[config.mk]
export PLATFORM = ihp-sg13g2
export DESIGN_NAME = owl_link_ctrl_flat
export DESIGN_NICKNAME = d
export VERILOG_FILES = /design/src/rtl/owl_link_ctrl_if.sv /design/src/rtl/owl_link_ctrl.sv /design/src/flat_wrapper.sv
export SDC_FILE = /design/constraint.sdc
export NUM_CORES = 1
export LEC_CHECK = 0
export BUFFER_PORTS_ARGS = -buffer_cell sg13g2_buf_2
export CAP_MARGIN = 15
export CORE_MARGIN = 24
export CORE_UTILIZATION = 42
export CTS_CLUSTER_SIZE = 7
export DETAILED_ROUTE_END_ITERATION = 10
export GPL_TIMING_DRIVEN = 0
export HOLD_SLACK_MARGIN = 0.05
export PLACE_DENSITY_LB_ADDON = 0.12
export SYNTH_ARGS = -nofsm -noshare
export SYNTH_HDL_FRONTEND = slang
export SYNTH_SLANG_ARGS = --single-unit
[constraint.sdc]
create_clock -name clk -period 2.3 [get_ports clk]
set_input_delay 0.46 -clock clk [delete_from_list [all_inputs] [get_ports clk]]
set_output_delay 0.46 -clock clk [all_outputs]
set_load 0.01 [all_outputs]
[src/rtl/owl_link_ctrl_if.sv]
// rtl/owl_link_ctrl_if.sv - byte handshake between the link frame controller and the one-wire transceiver
interface owl_link_ctrl_if;
  logic       owl_wctrl;
  logic [7:0] owl_wdata;
  logic       owl_wflag;
  logic       owl_rctrl;
  logic [7:0] owl_rdata;
  logic       owl_rflag;
  logic       owl_rxsof;
  logic       owl_rxeof;
  logic       owl_rx_en;

  modport master (
    output owl_wctrl, owl_wdata, owl_rctrl, owl_rx_en,
    input  owl_wflag, owl_rdata, owl_rflag, owl_rxsof, owl_rxeof
  );

  modport slave (
    input  owl_wctrl, owl_wdata, owl_rctrl, owl_rx_en,
    output owl_wflag, owl_rdata, owl_rflag, owl_rxsof, owl_rxeof
  );
endinterface

[src/rtl/owl_link_ctrl.sv]
// rtl/owl_link_ctrl.sv - one-wire link frame controller: buffered TX with checksum append, RX capture with checksum check
module owl_link_ctrl #(
  parameter int DEPTH_LOG2 = 4
) (
  input  logic                  clk,
  input  logic                  rst,
  input  logic                  tx_wr,
  input  logic [7:0]            tx_wdata,
  input  logic                  tx_go,
  output logic                  tx_full,
  output logic                  tx_busy,
  output logic                  tx_done,
  input  logic                  rx_rd,
  output logic [7:0]            rx_rdata,
  output logic                  rx_empty,
  output logic                  rx_done,
  output logic [DEPTH_LOG2:0]   rx_len,
  output logic                  rx_chk_err,
  output logic                  rx_ovf,
  owl_link_ctrl_if.master       owl
);
  localparam int CW    = DEPTH_LOG2 + 1;
  localparam int DEPTH = 1 << DEPTH_LOG2;
  localparam logic [CW-1:0] DEPTH_C = {1'b1, {DEPTH_LOG2{1'b0}}};

  typedef enum logic [2:0] {T_IDLE, T_LOAD, T_WAIT, T_CHK, T_END} tx_state_e;

  tx_state_e         state_q, state_d;
  logic [CW-1:0]     tx_cnt_q, tx_cnt_d, tx_rd_q, tx_rd_d;
  logic [7:0]        tx_sum_q, tx_sum_d, wdata_q, wdata_d;
  logic              wctrl_q, wctrl_d, wflag_q, tx_done_q, tx_done_d;
  logic              tx_busy_q, tx_busy_d, tx_full_q, tx_full_d, rx_en_q, rx_en_d;
  logic              tx_we, wflag_fall;
  logic [7:0]        tx_mem_q [DEPTH];

  logic              rflag_q, rx_active_q, rx_active_d, rctrl_q, rctrl_d;
  logic [CW-1:0]     rx_cnt_q, rx_cnt_d, rx_rd_q, rx_rd_d, rx_len_q, rx_len_d;
  logic [7:0]        rx_sum_q, rx_sum_d;
  logic              rx_err_q, rx_err_d, rx_ovf_q, rx_ovf_d, rx_done_q, rx_done_d;
  logic              rx_empty_q, rx_empty_d, rx_we, rflag_rise;
  logic [DEPTH_LOG2-1:0] rx_waddr;
  logic [7:0]        rx_mem_q [DEPTH];

  assign wflag_fall = wflag_q & ~owl.owl_wflag;
  assign rflag_rise = owl.owl_rflag & ~rflag_q;

  always_comb begin
    state_d   = state_q;
    tx_cnt_d  = tx_cnt_q;
    tx_rd_d   = tx_rd_q;
    tx_sum_d  = tx_sum_q;
    wctrl_d   = 1'b0;
    wdata_d   = wdata_q;
    tx_done_d = 1'b0;
    // a write coinciding with tx_go is dropped so the frame length is fixed at launch
    tx_we     = tx_wr & ~tx_full_q & ~tx_go;
    if (tx_we) begin
      tx_cnt_d = tx_cnt_q + CW'(1);
      tx_sum_d = tx_sum_q + tx_wdata;
    end
    case (state_q)
      T_IDLE: if (tx_go && tx_cnt_q != '0 && !rx_active_q) state_d = T_LOAD;
      T_LOAD: begin
        wctrl_d = 1'b1;
        wdata_d = tx_mem_q[tx_rd_q[DEPTH_LOG2-1:0]];
        tx_rd_d = tx_rd_q + CW'(1);
        state_d = T_WAIT;
      end
      T_WAIT: if (wflag_fall) state_d = (tx_rd_q != tx_cnt_q) ? T_LOAD : T_CHK;
      T_CHK: begin
        wctrl_d = 1'b1;
        wdata_d = 8'h00 - tx_sum_q;
        state_d = T_END;
      end
      T_END: if (wflag_fall) begin
        tx_done_d = 1'b1;
        tx_cnt_d  = '0;
        tx_rd_d   = '0;
        tx_sum_d  = 8'h00;
        state_d   = T_IDLE;
      end
      default: state_d = T_IDLE;
    endcase
    tx_busy_d = (state_d != T_IDLE);
    tx_full_d = tx_busy_d || (tx_cnt_d == DEPTH_C);
    rx_en_d   = ~tx_busy_d;
  end

  always_comb begin
    rx_active_d = rx_active_q;
    rx_cnt_d    = rx_cnt_q;
    rx_rd_d     = rx_rd_q;
    rx_sum_d    = rx_sum_q;
    rx_len_d    = rx_len_q;
    rx_err_d    = rx_err_q;
    rx_ovf_d    = rx_ovf_q;
    rx_done_d   = 1'b0;
    rctrl_d     = 1'b0;
    rx_we       = 1'b0;
    rx_waddr    = '0;
    if (rx_rd && !rx_empty_q) rx_rd_d = rx_rd_q + CW'(1);
    // ordering below gives sof-clear, then byte capture, then eof-close within one cycle
    if (owl.owl_rxsof) begin
      rx_active_d = 1'b1;
      rx_cnt_d    = '0;
      rx_rd_d     = '0;
      rx_sum_d    = 8'h00;
      rx_err_d    = 1'b0;
      rx_ovf_d    = 1'b0;
    end
    if (rflag_rise && rx_active_d) begin
      rctrl_d  = 1'b1;
      rx_sum_d = rx_sum_d + owl.owl_rdata;
      if (rx_cnt_d < DEPTH_C) begin
        rx_we    = 1'b1;
        rx_waddr = rx_cnt_d[DEPTH_LOG2-1:0];
        rx_cnt_d = rx_cnt_d + CW'(1);
      end else begin
        rx_ovf_d = 1'b1;
      end
    end
    if (owl.owl_rxeof && rx_active_d) begin
      rx_done_d   = 1'b1;
      rx_active_d = 1'b0;
      rx_len_d    = (rx_cnt_d == '0) ? '0 : rx_cnt_d - CW'(1);
      rx_err_d    = (rx_sum_d != 8'h00) || (rx_cnt_d == '0);
    end
    rx_empty_d = rx_active_d || (rx_rd_d == rx_len_d);
  end

  always_ff @(posedge clk) begin
    if (rst) begin
      state_q     <= T_IDLE;
      tx_cnt_q    <= '0;
      tx_rd_q     <= '0;
      tx_sum_q    <= 8'h00;
      wctrl_q     <= 1'b0;
      wdata_q     <= 8'h00;
      wflag_q     <= 1'b0;
      tx_done_q   <= 1'b0;
      tx_busy_q   <= 1'b0;
      tx_full_q   <= 1'b0;
      rx_en_q     <= 1'b0;
      rflag_q     <= 1'b0;
      rx_active_q <= 1'b0;
      rctrl_q     <= 1'b0;
      rx_cnt_q    <= '0;
      rx_rd_q     <= '0;
      rx_len_q    <= '0;
      rx_sum_q    <= 8'h00;
      rx_err_q    <= 1'b0;
      rx_ovf_q    <= 1'b0;
      rx_done_q   <= 1'b0;
      rx_empty_q  <= 1'b1;
    end else begin
      state_q     <= state_d;
      tx_cnt_q    <= tx_cnt_d;
      tx_rd_q     <= tx_rd_d;
      tx_sum_q    <= tx_sum_d;
      wctrl_q     <= wctrl_d;
      wdata_q     <= wdata_d;
      wflag_q     <= owl.owl_wflag;
      tx_done_q   <= tx_done_d;
      tx_busy_q   <= tx_busy_d;
      tx_full_q   <= tx_full_d;
      rx_en_q     <= rx_en_d;
      rflag_q     <= owl.owl_rflag;
      rx_active_q <= rx_active_d;
      rctrl_q     <= rctrl_d;
      rx_cnt_q    <= rx_cnt_d;
      rx_rd_q     <= rx_rd_d;
      rx_len_q    <= rx_len_d;
      rx_sum_q    <= rx_sum_d;
      rx_err_q    <= rx_err_d;
      rx_ovf_q    <= rx_ovf_d;
      rx_done_q   <= rx_done_d;
      rx_empty_q  <= rx_empty_d;
    end
  end

  always_ff @(posedge clk) begin
    if (tx_we) tx_mem_q[tx_cnt_q[DEPTH_LOG2-1:0]] <= tx_wdata;
    if (rx_we) rx_mem_q[rx_waddr] <= owl.owl_rdata;
  end

  assign tx_full       = tx_full_q;
  assign tx_busy       = tx_busy_q;
  assign tx_done       = tx_done_q;
  assign rx_rdata      = rx_mem_q[rx_rd_q[DEPTH_LOG2-1:0]];
  assign rx_empty      = rx_empty_q;
  assign rx_done       = rx_done_q;
  assign rx_len        = rx_len_q;
  assign rx_chk_err    = rx_err_q;
  assign rx_ovf        = rx_ovf_q;
  assign owl.owl_wctrl = wctrl_q;
  assign owl.owl_wdata = wdata_q;
  assign owl.owl_rctrl = rctrl_q;
  assign owl.owl_rx_en = rx_en_q;
endmodule

[src/flat_wrapper.sv]
// flat-port wrapper written by rule: the top's interface ports become plain ports
module owl_link_ctrl_flat 
#(
  parameter int DEPTH_LOG2 = 4
)
  (clk, rst, tx_wr, tx_wdata, tx_go, tx_full, tx_busy, tx_done, rx_rd, rx_rdata, rx_empty, rx_done, rx_len, rx_chk_err, rx_ovf, owl_owl_wctrl, owl_owl_wdata, owl_owl_rctrl, owl_owl_rx_en, owl_owl_wflag, owl_owl_rdata, owl_owl_rflag, owl_owl_rxsof, owl_owl_rxeof);
  owl_link_ctrl_if owl_i ();
  input  logic clk;
  input  logic rst;
  input  logic tx_wr;
  input  logic [7:0] tx_wdata;
  input  logic tx_go;
  output logic tx_full;
  output logic tx_busy;
  output logic tx_done;
  input  logic rx_rd;
  output logic [7:0] rx_rdata;
  output logic rx_empty;
  output logic rx_done;
  output logic [DEPTH_LOG2:0] rx_len;
  output logic rx_chk_err;
  output logic rx_ovf;
  output wire logic [$bits(owl_i.owl_wctrl)-1:0] owl_owl_wctrl;
  output wire logic [$bits(owl_i.owl_wdata)-1:0] owl_owl_wdata;
  output wire logic [$bits(owl_i.owl_rctrl)-1:0] owl_owl_rctrl;
  output wire logic [$bits(owl_i.owl_rx_en)-1:0] owl_owl_rx_en;
  input wire logic [$bits(owl_i.owl_wflag)-1:0] owl_owl_wflag;
  input wire logic [$bits(owl_i.owl_rdata)-1:0] owl_owl_rdata;
  input wire logic [$bits(owl_i.owl_rflag)-1:0] owl_owl_rflag;
  input wire logic [$bits(owl_i.owl_rxsof)-1:0] owl_owl_rxsof;
  input wire logic [$bits(owl_i.owl_rxeof)-1:0] owl_owl_rxeof;
  assign owl_owl_wctrl = owl_i.owl_wctrl;
  assign owl_owl_wdata = owl_i.owl_wdata;
  assign owl_owl_rctrl = owl_i.owl_rctrl;
  assign owl_owl_rx_en = owl_i.owl_rx_en;
  assign owl_i.owl_wflag = owl_owl_wflag;
  assign owl_i.owl_rdata = owl_owl_rdata;
  assign owl_i.owl_rflag = owl_owl_rflag;
  assign owl_i.owl_rxsof = owl_owl_rxsof;
  assign owl_i.owl_rxeof = owl_owl_rxeof;
  owl_link_ctrl #(.DEPTH_LOG2(DEPTH_LOG2)) u_core (.clk(clk), .rst(rst), .tx_wr(tx_wr), .tx_wdata(tx_wdata), .tx_go(tx_go), .tx_full(tx_full), .tx_busy(tx_busy), .tx_done(tx_done), .rx_rd(rx_rd), .rx_rdata(rx_rdata), .rx_empty(rx_empty), .rx_done(rx_done), .rx_len(rx_len), .rx_chk_err(rx_chk_err), .rx_ovf(rx_ovf), .owl(owl_i));
endmodule
# [Word level (Yosys, flattened, before mapping)]
# Memories as Yosys holds them, arrays and structs flattened. A register that Yosys moved wholly into a read port is not among the register bits.
# Cells that the tools add are included.
# Widths: inputs -> output; s select.
[word_totals] ff_bits=65 ramBits=256 input_bits=25 memories=2
[memory_table] name="u_core.rx_mem_q" words=16 word_bits=8 read_ports=1 rd_ports_with_merged_regs=1 write_ports=1 line_no="owl_link_ctrl.sv:42" rtl="logic [7:0] rx_mem_q [DEPTH];"
[memory_table] name="u_core.tx_mem_q" words=16 word_bits=8 read_ports=1 rd_ports_with_merged_regs=1 write_ports=1 line_no="owl_link_ctrl.sv:34" rtl="logic [7:0] tx_mem_q [DEPTH];"
[classes] eq_ne=8 order_cmp=1 n_reduce_logical=21 bitwise=10 muxes=45 add_sub_neg=8
[op_table] cell="$mux 5" count=11
[op_table] cell="$mux 8" count=5
[op_table] cell="$add 5x1->5 const B" count=4
[op_table] cell="$mux 4" count=5
[op_table] cell="$mux 1" count=17
[op_table] cell="$add 8x8->8" count=2
[op_table] cell="$pmux 8 s2" count=1
[op_table] cell="$pmux 3 s5" count=1
[op_table] cell="$pmux 5 s2" count=1
[op_table] cell="$mux 3" count=3
[op_table] cell="$reduce_bool 8->1" count=1
[op_table] cell="$sub 1x8->8 const A" count=1
[op_table] cell="$eq 3x2->1 const B" count=2
[op_table] cell="$not 1->1" count=6
[op_table] cell="$reduce_bool 2->1" count=3
[op_table] cell="$eq 5x5->1" count=1
[op_table] cell="$eq 5x5->1 const B" count=1
[op_table] cell="$logic_and 1x1->1" count=5
[op_table] cell="$logic_not 5->1" count=1
[op_table] cell="$lt 5x5->1 const B" count=1
[op_table] cell="$ne 5x5->1" count=1
[op_table] cell="$reduce_bool 5->1" count=1
[op_table] cell="$sub 5x1->5 const B" count=1
[op_table] cell="$and 1x1->1" count=4
[op_table] cell="other kinds (10)" count=14

# [Logic depth before layout (Yosys ltp)]
# Gate-level depths: netlist of run 1.
[depth] ltp_word=9 depth_mapped=11 ltp_nobuf=8

# [Least setup slack after synthesis of run 1]
# OpenSTA, ideal clock, no wires.
[synth_path] kind="input-to-reg" start="input port owl_owl_rdata[1]" end="register u_core.rx_err_q, in the netlist u_core.rx_chk_err" path_slack_ns=0.450 setup_ns=0.138 path_buffers=3 t_arrival_ns=1.712 stages=11 cell_sequence="buf_8 > nand3_1 > a221oi_1 > o21ai_1 > buf_4 > buf_16 > or2_1 > a221oi_1 > o21ai_1 > nor4_2 > a221oi_1"
[synth_via] elab_chain_len=5
[synth_rtl] element="start, declared" line_no="flat_wrapper.sv:28" rtl="input wire logic [$bits(owl_i.owl_rdata)-1:0] owl_owl_rdata;"
[synth_rtl] element="$add 8x8->8" line_no="owl_link_ctrl.sv:113" rtl="rx_sum_d = rx_sum_d + owl.owl_rdata;"
[synth_rtl] element="$mux 8" line_no="owl_link_ctrl.sv:111" rtl="if (rflag_rise && rx_active_d) begin"
[synth_rtl] element="$reduce_bool 8->1" line_no="owl_link_ctrl.sv:126" rtl="rx_err_d = (rx_sum_d != 8'h00) || (rx_cnt_d == '0);"
[synth_rtl] element="$logic_or 1x1->1" line_no="owl_link_ctrl.sv:126"
[synth_rtl] element="$mux 1" line_no="owl_link_ctrl.sv:122" rtl="if (owl.owl_rxeof && rx_active_d) begin"
[synth_rtl] element="end signal, assigned" line_no="owl_link_ctrl.sv:174" rtl="rx_err_q <= rx_err_d;"
[synth_rtl] element="end, declared" line_no="owl_link_ctrl.sv:39" rtl="logic rx_err_q, rx_err_d, rx_ovf_q, rx_ovf_d, rx_done_q, rx_done_d;"
# Every way passes these cells.
# A chain may end at the register's enable or synchronous reset.

==> results.py, run 1 <==
metrics = {
    "status": {
        "status": "completed",
    },
    "critical_path": {
        "r2r_setup_slack_ns": 0.17,
        "cp_cell_sequence": "buf_1 > buf_4 > buf_2 > buf_8 > mux4_1 > mux4_1 > buf_2",
        "cp_max_fo": 8,
        "startpoint_type": "flip-flop",
        "crit_required_ns": 1.84,
        "worstSetupEndpointType": "output port",
        "cp.buffers_inverters": 5,
        "timing.rr.end": "u_core.owl.owl_wdata[3]",
        "arrival_ns": 1.73,
        "critPathSlowestCell": "mux4_1",
        "max_stage_delay_ns": 0.26,
        "critical_path_class": "flip-flop to output port",
        "path_delay_family": "buffers and inverters",
        "rr_worst_depth": 8,
    },
    "worst_hold_path": {
        "min_path_type": "flip-flop to flip-flop",
        "min_from": "u_core.tx_mem_q[5][6]",
        "holdPathStages": 2,
        "holdPathEnd": "u_core.tx_mem_q[5][6]",
    },
    "synthesis": {
        "synthCells": 1353,
        "synthesis.area_sq_um": 29600,
        "synth-seq-cells": 325,
        "syn_avg_cell_area_sq_um": 21.9,
        "ys_seq_area_frac": 0.538,
        "ys_types": 37,
        "ys.flop_type": "dfrbpq_1",
        "ys_warn_count": 1,
    },
    "sta": {
        "post-route-period-util": 0.953,
        "fmaxAchievable_mhz": 456,
        "fanout_violations": 0,
        "tightest_slew_ns": 0.559,
        "setup-tns-final_ns": 0,
        "slew_viol_final": 0,
        "hold_viol_final": 0,
        "setup_viol": 0,
        "rsz0062_at_grt": "no",
        "slew_headroom": 0.777,
        "skew_ns": 0.0140,
        "finalCriticalPeriod_ns": 2.19,
    },
    "cells_and_area": {
        "synthToLayoutAreaGrowth_pct": 19.8,
        "drive_gt1_frac": 0.0750,
        "mostFrequentLayoutCells": "tiehi, dfrbpq_1, mux2_1",
        "fill_cells": 3781,
        "nets": 1892,
        "antenna_cells": 0,
        "layout_commonest_cell": "tiehi",
        "fin_util": 0.512,
    },
    "place": {
        "place.gp.congestion": 0.477,
        "io_buffers": 45,
        "hpwl_microns": 44400,
    },
    "global_routing": {
        "grt_first_pass_wirelength_microns": 89200,
        "grt.total_usage": 0.0793,
        "grt_pass1_vias": 11900,
        "metal2_usage": 0.190,
        "metal3_usage": 0.132,
        "busiest_layer": "Metal2",
        "antenna_found_initial": 0,
        "grt.metal4_usage": 0.000994,
        "gr-total-overflow": 0,
        "grt_max_degree": 9,
    },
    "power_and_ir_drop": {
        "fin_total_pwr_mw": 14.0,
        "internal_power_mw": 11.7,
        "leakage_nw": 2310,
        "power.switching_mw": 2.30,
        "seq_power_share": 0.575,
        "power_frac_comb": 0.063,
        "powerDensity_nw_per_um2": 394,
        "switching_share": 0.164,
        "ir_drop_mv": 4.99,
        "pwr-share-clk": 0.362,
    },
    "route": {
        "drc_errors": 0,
        "drt-initial-drc-count": 573,
        "vias": 11200,
        "wl_per_cell_microns": 32.1,
        "ant_nets": 0,
        "vias_per_cell": 5.98,
        "first_pass_iters": 4,
        "wirelength_microns": 60000,
    },
    "floorplanning": {
        "dieHeight_microns": 314,
        "rows": 69,
        "core_region_area_sq_um": 69200,
        "tap_cells": 0,
        "die_area_sq_um": 98300,
        "die_width_microns": 314,
        "start_util": 0.428,
        "io_pins": 56,
    },
    "clocking": {
        "htreeDepth": 3,
        "cts_root_buffer": "buf_8",
        "postCtsSetupBuffers": 0,
        "hold_buffers": 0,
        "cts.sinks": 325,
        "cts_tree": "built",
        "path_clk_slew_ns": 0.03,
        "numCtsBuffers": 56,
        "clock_path_buffers": 3,
        "clkLatencyLatePin_ns": 0.33,
    },
    "flow_run": {
        "drv_cap": 0,
    },
}
-- stage by stage --
stage          cell area [sq um]  hold WS (ns)  cells  worst slack [ns]
2_1_floorplan              32000         0.262   1677             0.450
3_3_place_gp               32400         0.272   1722            0.0684
3_5_place_dp               33000         0.277   1810            -0.165
4_1_cts                    35500         0.251   1867            0.0298
5_1_grt                    35500         0.245   1867           0.00431
6_report                   35500         0.280   1867             0.107
-- synth_stat cells, types with 23 or more instances --
library cell | n | area (sq um)
mux4_1 | 81 | 3090
inv_1 | 23 | 125
xnor2_1 | 25 | 363
o21ai_1 | 76 | 689
nor2_1 | 102 | 740
nor3_1 | 28 | 254
a21oi_1 | 36 | 327
nand2_1 | 100 | 726
mux2_1 | 232 | 4210
nand3_1 | 26 | 236
buf_1 | 116 | 842
dfrbpq_1 | 325 | 15900
-- final cells by class --
type                    instances  area [sq um]  share of cell area
clock buffers                  57          2390              0.0674
repair buffers                133          1100              0.0311
flip-flops and latches        325         15900               0.449
plain buffers                 133          1080              0.0303
inverters                      24           132             0.00373
multi-input cells             869         12500               0.352
tie cells                     325          2360              0.0665
clock inverters                 1          10.9            0.000307
-- repair_timing --
item | in CTS | in global routing
gates resized for setup | 14 | 3
setup endpoints to repair | 7 | 5
endpoints found under the hold margin | 0 | 0
pin swaps | 0 | 0
-- worst min-delay path, cell delays in order (launching register included) --
cell	delay, ns
dfrbpq_1	0.17
nand2_1	0.03
o21ai_1	0.04
-- power groups by stage --
stage	clock (mW)	sequential [mW]	combinational, mW
global route	5.30	8.05	0.981
global placement	0	8.10	0.851
floorplan	0	8.08	0.625
detailed placement	0	8.10	0.882
CTS	5.10	8.04	0.888
finish	5.06	8.04	0.886
-- routing by layer --
metal | part of all wire | vias to the layer above | wire length, microns
Metal1 | - | 5881 | -
Metal2 | 0.53 | 5128 | 31900
Metal3 | 0.45 | 149 | 27200
Metal4 | 0.015 | 0 | 897
Metal5 | 0 | - | 0
-- cells by family after synthesis --
family                 Yosys count  synth area share
multiplexers                   313             0.246
flip-flops                     325             0.538
buffers and inverters          158            0.0409
other                            1          0.000245
XOR/XNOR                        35            0.0172
AND/OR/NAND/NOR                376             0.109
AO/OA/AOI/OAI                  145            0.0489
-- state kept, by name, indices dropped and copies added, names as in the netlist, 3 cells and up, named ones only --
name / count
u_core.rx_sum_q: 8
u_core.rx_len: 5
u_core.tx_mem_q: 128
u_core.state_q: 3
u_core.tx_sum_q: 8
u_core.rx_mem_q: 128
u_core.rx_cnt_q: 5
u_core.tx_rd_q: 5
u_core.tx_cnt_q: 5
u_core.owl.owl_wdata: 8
u_core.rx_rd_q: 5
-- worst max path at each step --
stage,cells after the start,endpoint,startpoint
floorplan,11,u_core.rx_chk_err,owl_owl_rdata[1]
global placement,10,u_core.rx_mem_q[7][6],owl_owl_rflag
detailed placement,13,u_core.rx_chk_err,owl_owl_rxsof
CTS,7,rx_rdata[6],u_core.rx_rd_q[2]
global route,7,rx_rdata[6],u_core.rx_rd_q[2]
finish,7,rx_rdata[6],u_core.rx_rd_q[2]
Power figures use the tool's default switching activity.
==> run 2, diff against run 1 <==
==> constraint.sdc (replaced) <==
create_clock -name clk -period 2.6 [get_ports clk]
set_input_delay 0.26 -clock clk [delete_from_list [all_inputs] [get_ports clk]]
set_output_delay 0.26 -clock clk [all_outputs]
set_load 0.01 [all_outputs]
==> run 2 against run 1 <==
Register-to-register slack better by 0.29 ns. Largest power group unchanged. Die area unchanged. Power down 12%. Non-clock buffer count up 3. Routed wire length is essentially flat. Clock skew hardly changed. Via count barely moved. Critical path depth is 1 lower. Flip-flop and latch count unchanged. Global-route usage did not move. Critical endpoint unchanged. Worst hold slack got worse by 0.16 ns. First-iteration DRC count rose by 4.4%.
==> results.py, run 2 (synthesized netlist as in run 1, its figures left out) <==
metrics = {
    "route": {
        "drc_errors": 0,
        "vias": 11200,
        "wl_per_cell_microns": 32.1,
        "wirelength_microns": 59900,
        "first_pass_iters": 4,
        "vias_per_cell": 5.97,
        "ant_nets": 0,
        "drt-initial-drc-count": 598,
    },
    "global_routing": {
        "antenna_found_initial": 0,
        "grt_max_degree": 9,
        "grt.total_usage": 0.0793,
        "grt_pass1_vias": 11900,
        "gr-total-overflow": 0,
        "grt_first_pass_wirelength_microns": 89200,
    },
    "sta": {
        "fanout_violations": 0,
        "post-route-period-util": 0.917,
        "setup_viol": 0,
        "rsz0062_at_grt": "no",
        "tightest_slew_ns": 0.552,
        "fmaxAchievable_mhz": 420,
        "hold_viol_final": 0,
        "slew_viol_final": 0,
        "finalCriticalPeriod_ns": 2.38,
        "slew_headroom": 0.780,
        "setup-tns-final_ns": 0,
        "setup_ws_ns": 0.217,
        "skew_ns": 0.0136,
    },
    "critical_path": {
        "r2r_setup_slack_ns": 0.46,
        "path_delay_family": "buffers and inverters",
        "cp_cell_sequence": "buf_1 > buf_1 > buf_1 > mux4_1 > mux4_1 > buf_2",
        "cp-startpoint": "u_core.rx_rd_q[0]",
        "max_stage_delay_ns": 0.40,
        "timing.rr.end": "u_core.owl.owl_wdata[5]",
        "startpoint_type": "flip-flop",
        "critical_path_class": "flip-flop to output port",
        "arrival_ns": 2.12,
        "cp_max_fo": 8,
        "cpMostUsedCell": "buf_1",
        "cp.buffers_inverters": 4,
        "crit_required_ns": 2.34,
        "rr_worst_depth": 8,
        "path_depth": 6,
        "crit_path_end": "rx_rdata[6]",
        "worstSetupEndpointType": "output port",
        "critPathSlowestCell": "buf_1",
    },
    "cells_and_area": {
        "drive_gt1_frac": 0.0706,
        "mostFrequentLayoutCells": "dfrbpq_1, tiehi, mux2_1",
        "antenna_cells": 0,
        "synthToLayoutAreaGrowth_pct": 19.7,
        "fin_util": 0.512,
        "nets": 1895,
        "fin_cells": 1870,
    },
    "floorplanning": {
        "start_util": 0.428,
        "rows": 69,
        "dieHeight_microns": 314,
        "tap_cells": 0,
        "core_region_area_sq_um": 69200,
        "die_area_sq_um": 98300,
        "io_pins": 56,
        "die_width_microns": 314,
    },
    "clocking": {
        "numCtsBuffers": 56,
        "cts_root_buffer": "buf_8",
        "cts_tree": "built",
        "cts.sinks": 325,
        "htreeDepth": 3,
        "path_clk_slew_ns": 0.03,
        "clock_path_buffers": 3,
        "clkLatencyLatePin_ns": 0.33,
    },
    "place": {
        "io_buffers": 45,
        "place_inst": 1810,
        "place.gp.congestion": 0.477,
        "hpwl_microns": 44400,
        "pre_cts_slack_ns": 0.335,
    },
    "flow_run": {
        "drv_cap": 0,
    },
    "power_and_ir_drop": {
        "powerDensity_nw_per_um2": 349,
        "leakage_nw": 2310,
        "ir_drop_mv": 4.42,
    },
    "status": {
        "status": "completed",
    },
    "worst_hold_path": {
        "min_path_type": "primary input to flip-flop",
    },
}
## run 2: layout make-up
cell class              instances  area, sq um
plain buffers                 134         1080
inverters                      24          132
clock inverters                 1         10.9
flip-flops and latches        325        15900
repair buffers                135         1080
clock buffers                  57         2390
tie cells                     325         2360
multi-input cells             869        12500
fillers                      3786        33800
## run 2: worst min path at each step
stage / depth (start not counted) / start / slack (ns) / to
final: 2 / owl_owl_rflag / 0.12 / u_core.rflag_q
after global routing: 2 / owl_owl_rflag / 0.08 / u_core.rflag_q
after CTS: 2 / owl_owl_wflag / 0.05 / u_core.wflag_q
after detailed placement: 2 / u_core.tx_mem_q[5][2] / 0.28 / u_core.tx_mem_q[5][2]
after global placement: 2 / u_core.tx_mem_q[5][2] / 0.27 / u_core.tx_mem_q[5][2]
after floorplan: 2 / u_core.rx_mem_q[14][5] / 0.26 / u_core.rx_mem_q[14][5]
## run 2: repair_timing
item / 4_1_cts / 5_1_grt
hold buffers: 0 / 2
setup endpoints to repair: 0 / 6
gates resized for setup: 0 / 2
setup buffers: 0 / 0
endpoints found under the hold margin: 0 / 2
## run 2: power breakdown
part / total (mW) / switching (mW) / internal (mW)
Combinational: 0.786 / 0.412 / 0.374
Clock: 4.48 / 1.55 / 2.92
Sequential: 7.11 / 0.0688 / 7.04
## run 2: layer usage
layer	vias up	GRT usage	routed length, microns	part of all wire
Metal4	0	0.000994	901	0.015
Metal2	5148	0.190	31900	0.53
Metal3	139	0.132	27100	0.45
Metal1	5882	-	-	-
Metal5	-	0	0	0
## run 2: metrics by stage
stage,power (mW),hold WS (ns),cell area [sq um]
floorplan,7.70,0.262,32000
global placement,7.91,0.272,32400
detailed placement,7.95,0.277,33000
CTS,12.4,0.0513,35400
global route,12.7,0.0791,35500
finish,12.4,0.121,35500
==> run 3, diff against run 2 <==
- CORE_MARGIN: 24 -> 20
==> run 3 against run 2 <==
Clock skew shrank 0.0023 ns. Clock-buffer cell count did not move. Via count decreased by 0.38%. Global-route usage is 0.44 points higher. Routed wire length increased by 0.21%. First-iteration DRC count fell by 20%. Die area shrank 5.0%. Clock power hardly changed. Final cell count did not move.
==> results.py, run 3 (synthesized netlist as in run 1, its figures left out) <==
metrics = {
    "status": {
        "status": "completed",
    },
    "route": {
        "vias": 11100,
        "first_pass_iters": 5,
        "drc_errors": 0,
        "drt-initial-drc-count": 479,
        "wirelength_microns": 60100,
        "ant_nets": 0,
        "vias_per_cell": 5.95,
        "wl_per_cell_microns": 32.1,
    },
    "global_routing": {
        "antenna_found_initial": 0,
        "gr-total-overflow": 0,
        "grt.total_usage": 0.0836,
        "grt_first_pass_wirelength_microns": 89200,
        "grt_max_degree": 9,
        "grt_pass1_vias": 11700,
    },
    "critical_path": {
        "startpoint_type": "primary input",
        "cp_max_fo": 8,
        "cpMostUsedCell": "buf_1",
        "max_stage_delay_ns": 0.35,
        "arrival_ns": 2.65,
        "cp_cell_sequence": "dlygate4sd3_1 > buf_2 > nor2b_1 > buf_2 > buf_1 > nand2b_1 > buf_1 > buf_1 > or4_1 > inv_1 > nand2_1 > buf_1 > buf_1 > mux2_1",
        "crit_required_ns": 2.81,
        "critPathSlowestCell": "dlygate4sd3_1",
        "critical_path_class": "primary input to flip-flop",
        "worstSetupEndpointType": "flip-flop",
    },
    "flow_run": {
        "drv_cap": 0,
    },
    "clocking": {
        "htreeDepth": 3,
        "cts_root_buffer": "buf_8",
        "numCtsBuffers": 56,
        "clkLatencyLatePin_ns": 0.34,
        "cts.sinks": 325,
        "cts_tree": "built",
        "postCtsSetupBuffers": 0,
        "path_clk_slew_ns": 0.03,
        "clock_path_buffers": 3,
    },
    "place": {
        "hpwl_microns": 44400,
        "place.gp.congestion": 0.477,
        "io_buffers": 45,
        "place_area_sq_um": 33000,
        "pre_cts_slack_ns": 0.185,
    },
    "cells_and_area": {
        "fin_util": 0.513,
        "mostFrequentLayoutCells": "dfrbpq_1, tiehi, mux2_1",
        "drive_gt1_frac": 0.0701,
        "final_area_sq_um": 35400,
        "synthToLayoutAreaGrowth_pct": 19.7,
        "antenna_cells": 0,
        "fill_cells": 3747,
        "nets": 1895,
    },
    "sta": {
        "tightest_slew_ns": 0.560,
        "setup_ws_ns": 0.159,
        "slew_headroom": 0.777,
        "slew_viol_final": 0,
        "setup-tns-final_ns": 0,
        "rsz0062_at_grt": "no",
        "fanout_violations": 0,
        "hold_viol_final": 0,
        "finalCriticalPeriod_ns": 2.44,
        "fmaxAchievable_mhz": 410,
        "setup_viol": 0,
        "post-route-period-util": 0.939,
        "skew_ns": 0.0112,
    },
    "floorplanning": {
        "tap_cells": 0,
        "start_util": 0.429,
        "dieHeight_microns": 306,
        "die_width_microns": 306,
        "die_area_sq_um": 93400,
        "core_region_area_sq_um": 69100,
        "io_pins": 56,
        "rows": 69,
    },
    "worst_hold_path": {
        "min_path_type": "primary input to flip-flop",
    },
    "power_and_ir_drop": {
        "powerDensity_nw_per_um2": 349,
        "ir_drop_mv": 7.87,
        "leakage_nw": 2310,
    },
}
[run 3: final cells by class]
| cell class | count | area, sq um | share of cell area |
|---|---|---|---|
| tie | 325 | 2360 | 0.0665 |
| buffer | 134 | 1080 | 0.0304 |
| timing repair buffer | 135 | 1080 | 0.0305 |
| sequential | 325 | 15900 | 0.449 |
| inverter | 24 | 132 | 0.00374 |
| multi-input combinational | 869 | 12500 | 0.352 |
| clock inverter | 1 | 10.9 | 0.000307 |
| clock buffer | 57 | 2390 | 0.0674 |
[run 3: report_power, final]
part           internal, mW  switching (mW)
combinational         0.374           0.411
sequential             7.04          0.0678
clock                  2.92            1.54
total                  10.3            2.02
[run 3: routing by layer]
| layer | share of wire | GRT usage | routed length [microns] |
|---|---|---|---|
| Metal2 | 0.54 | 0.203 | 32500 |
| Metal3 | 0.45 | 0.138 | 27000 |
| Metal4 | 0.0095 | 0.000274 | 570 |
| Metal5 | 0.00013 | 0 | 8 |
[run 3: worst max-delay path, delay by kind of cell]
family                 cells  cell delay (ns)
buffers and inverters      9             1.48
AND/OR/NAND/NOR            4             0.70
multiplexers               1             0.21
[run 3: stage by stage]
stage / cells / total power, mW / hold WS [ns]
floorplan: 1677 / 7.70 / 0.262
global placement: 1722 / 7.91 / 0.271
detailed placement: 1810 / 7.94 / 0.276
CTS: 1870 / 12.4 / 0.0769
global route: 1870 / 12.7 / 0.0682
finish: 1870 / 12.4 / 0.119
[run 3: timing repair]
item                                    CTS  global route
hold endpoints to repair                  2             0
resized for setup                         0             1
endpoints found under the setup margin    0             2
hold buffers                              2             0
[run 3: worst paths after layout]
kind	from	end	slack (ns)	cells after the start
min reg2reg	u_core.rx_mem_q[13][7]	u_core.rx_mem_q[13][7]	0.28	2
max	owl_owl_rflag	u_core.rx_mem_q[7][2]	0.16	14
max reg2reg	u_core.rflag_q	u_core.rx_mem_q[7][2]	0.38	12
min	owl_owl_rxeof	u_core.rx_active_q	0.12	2
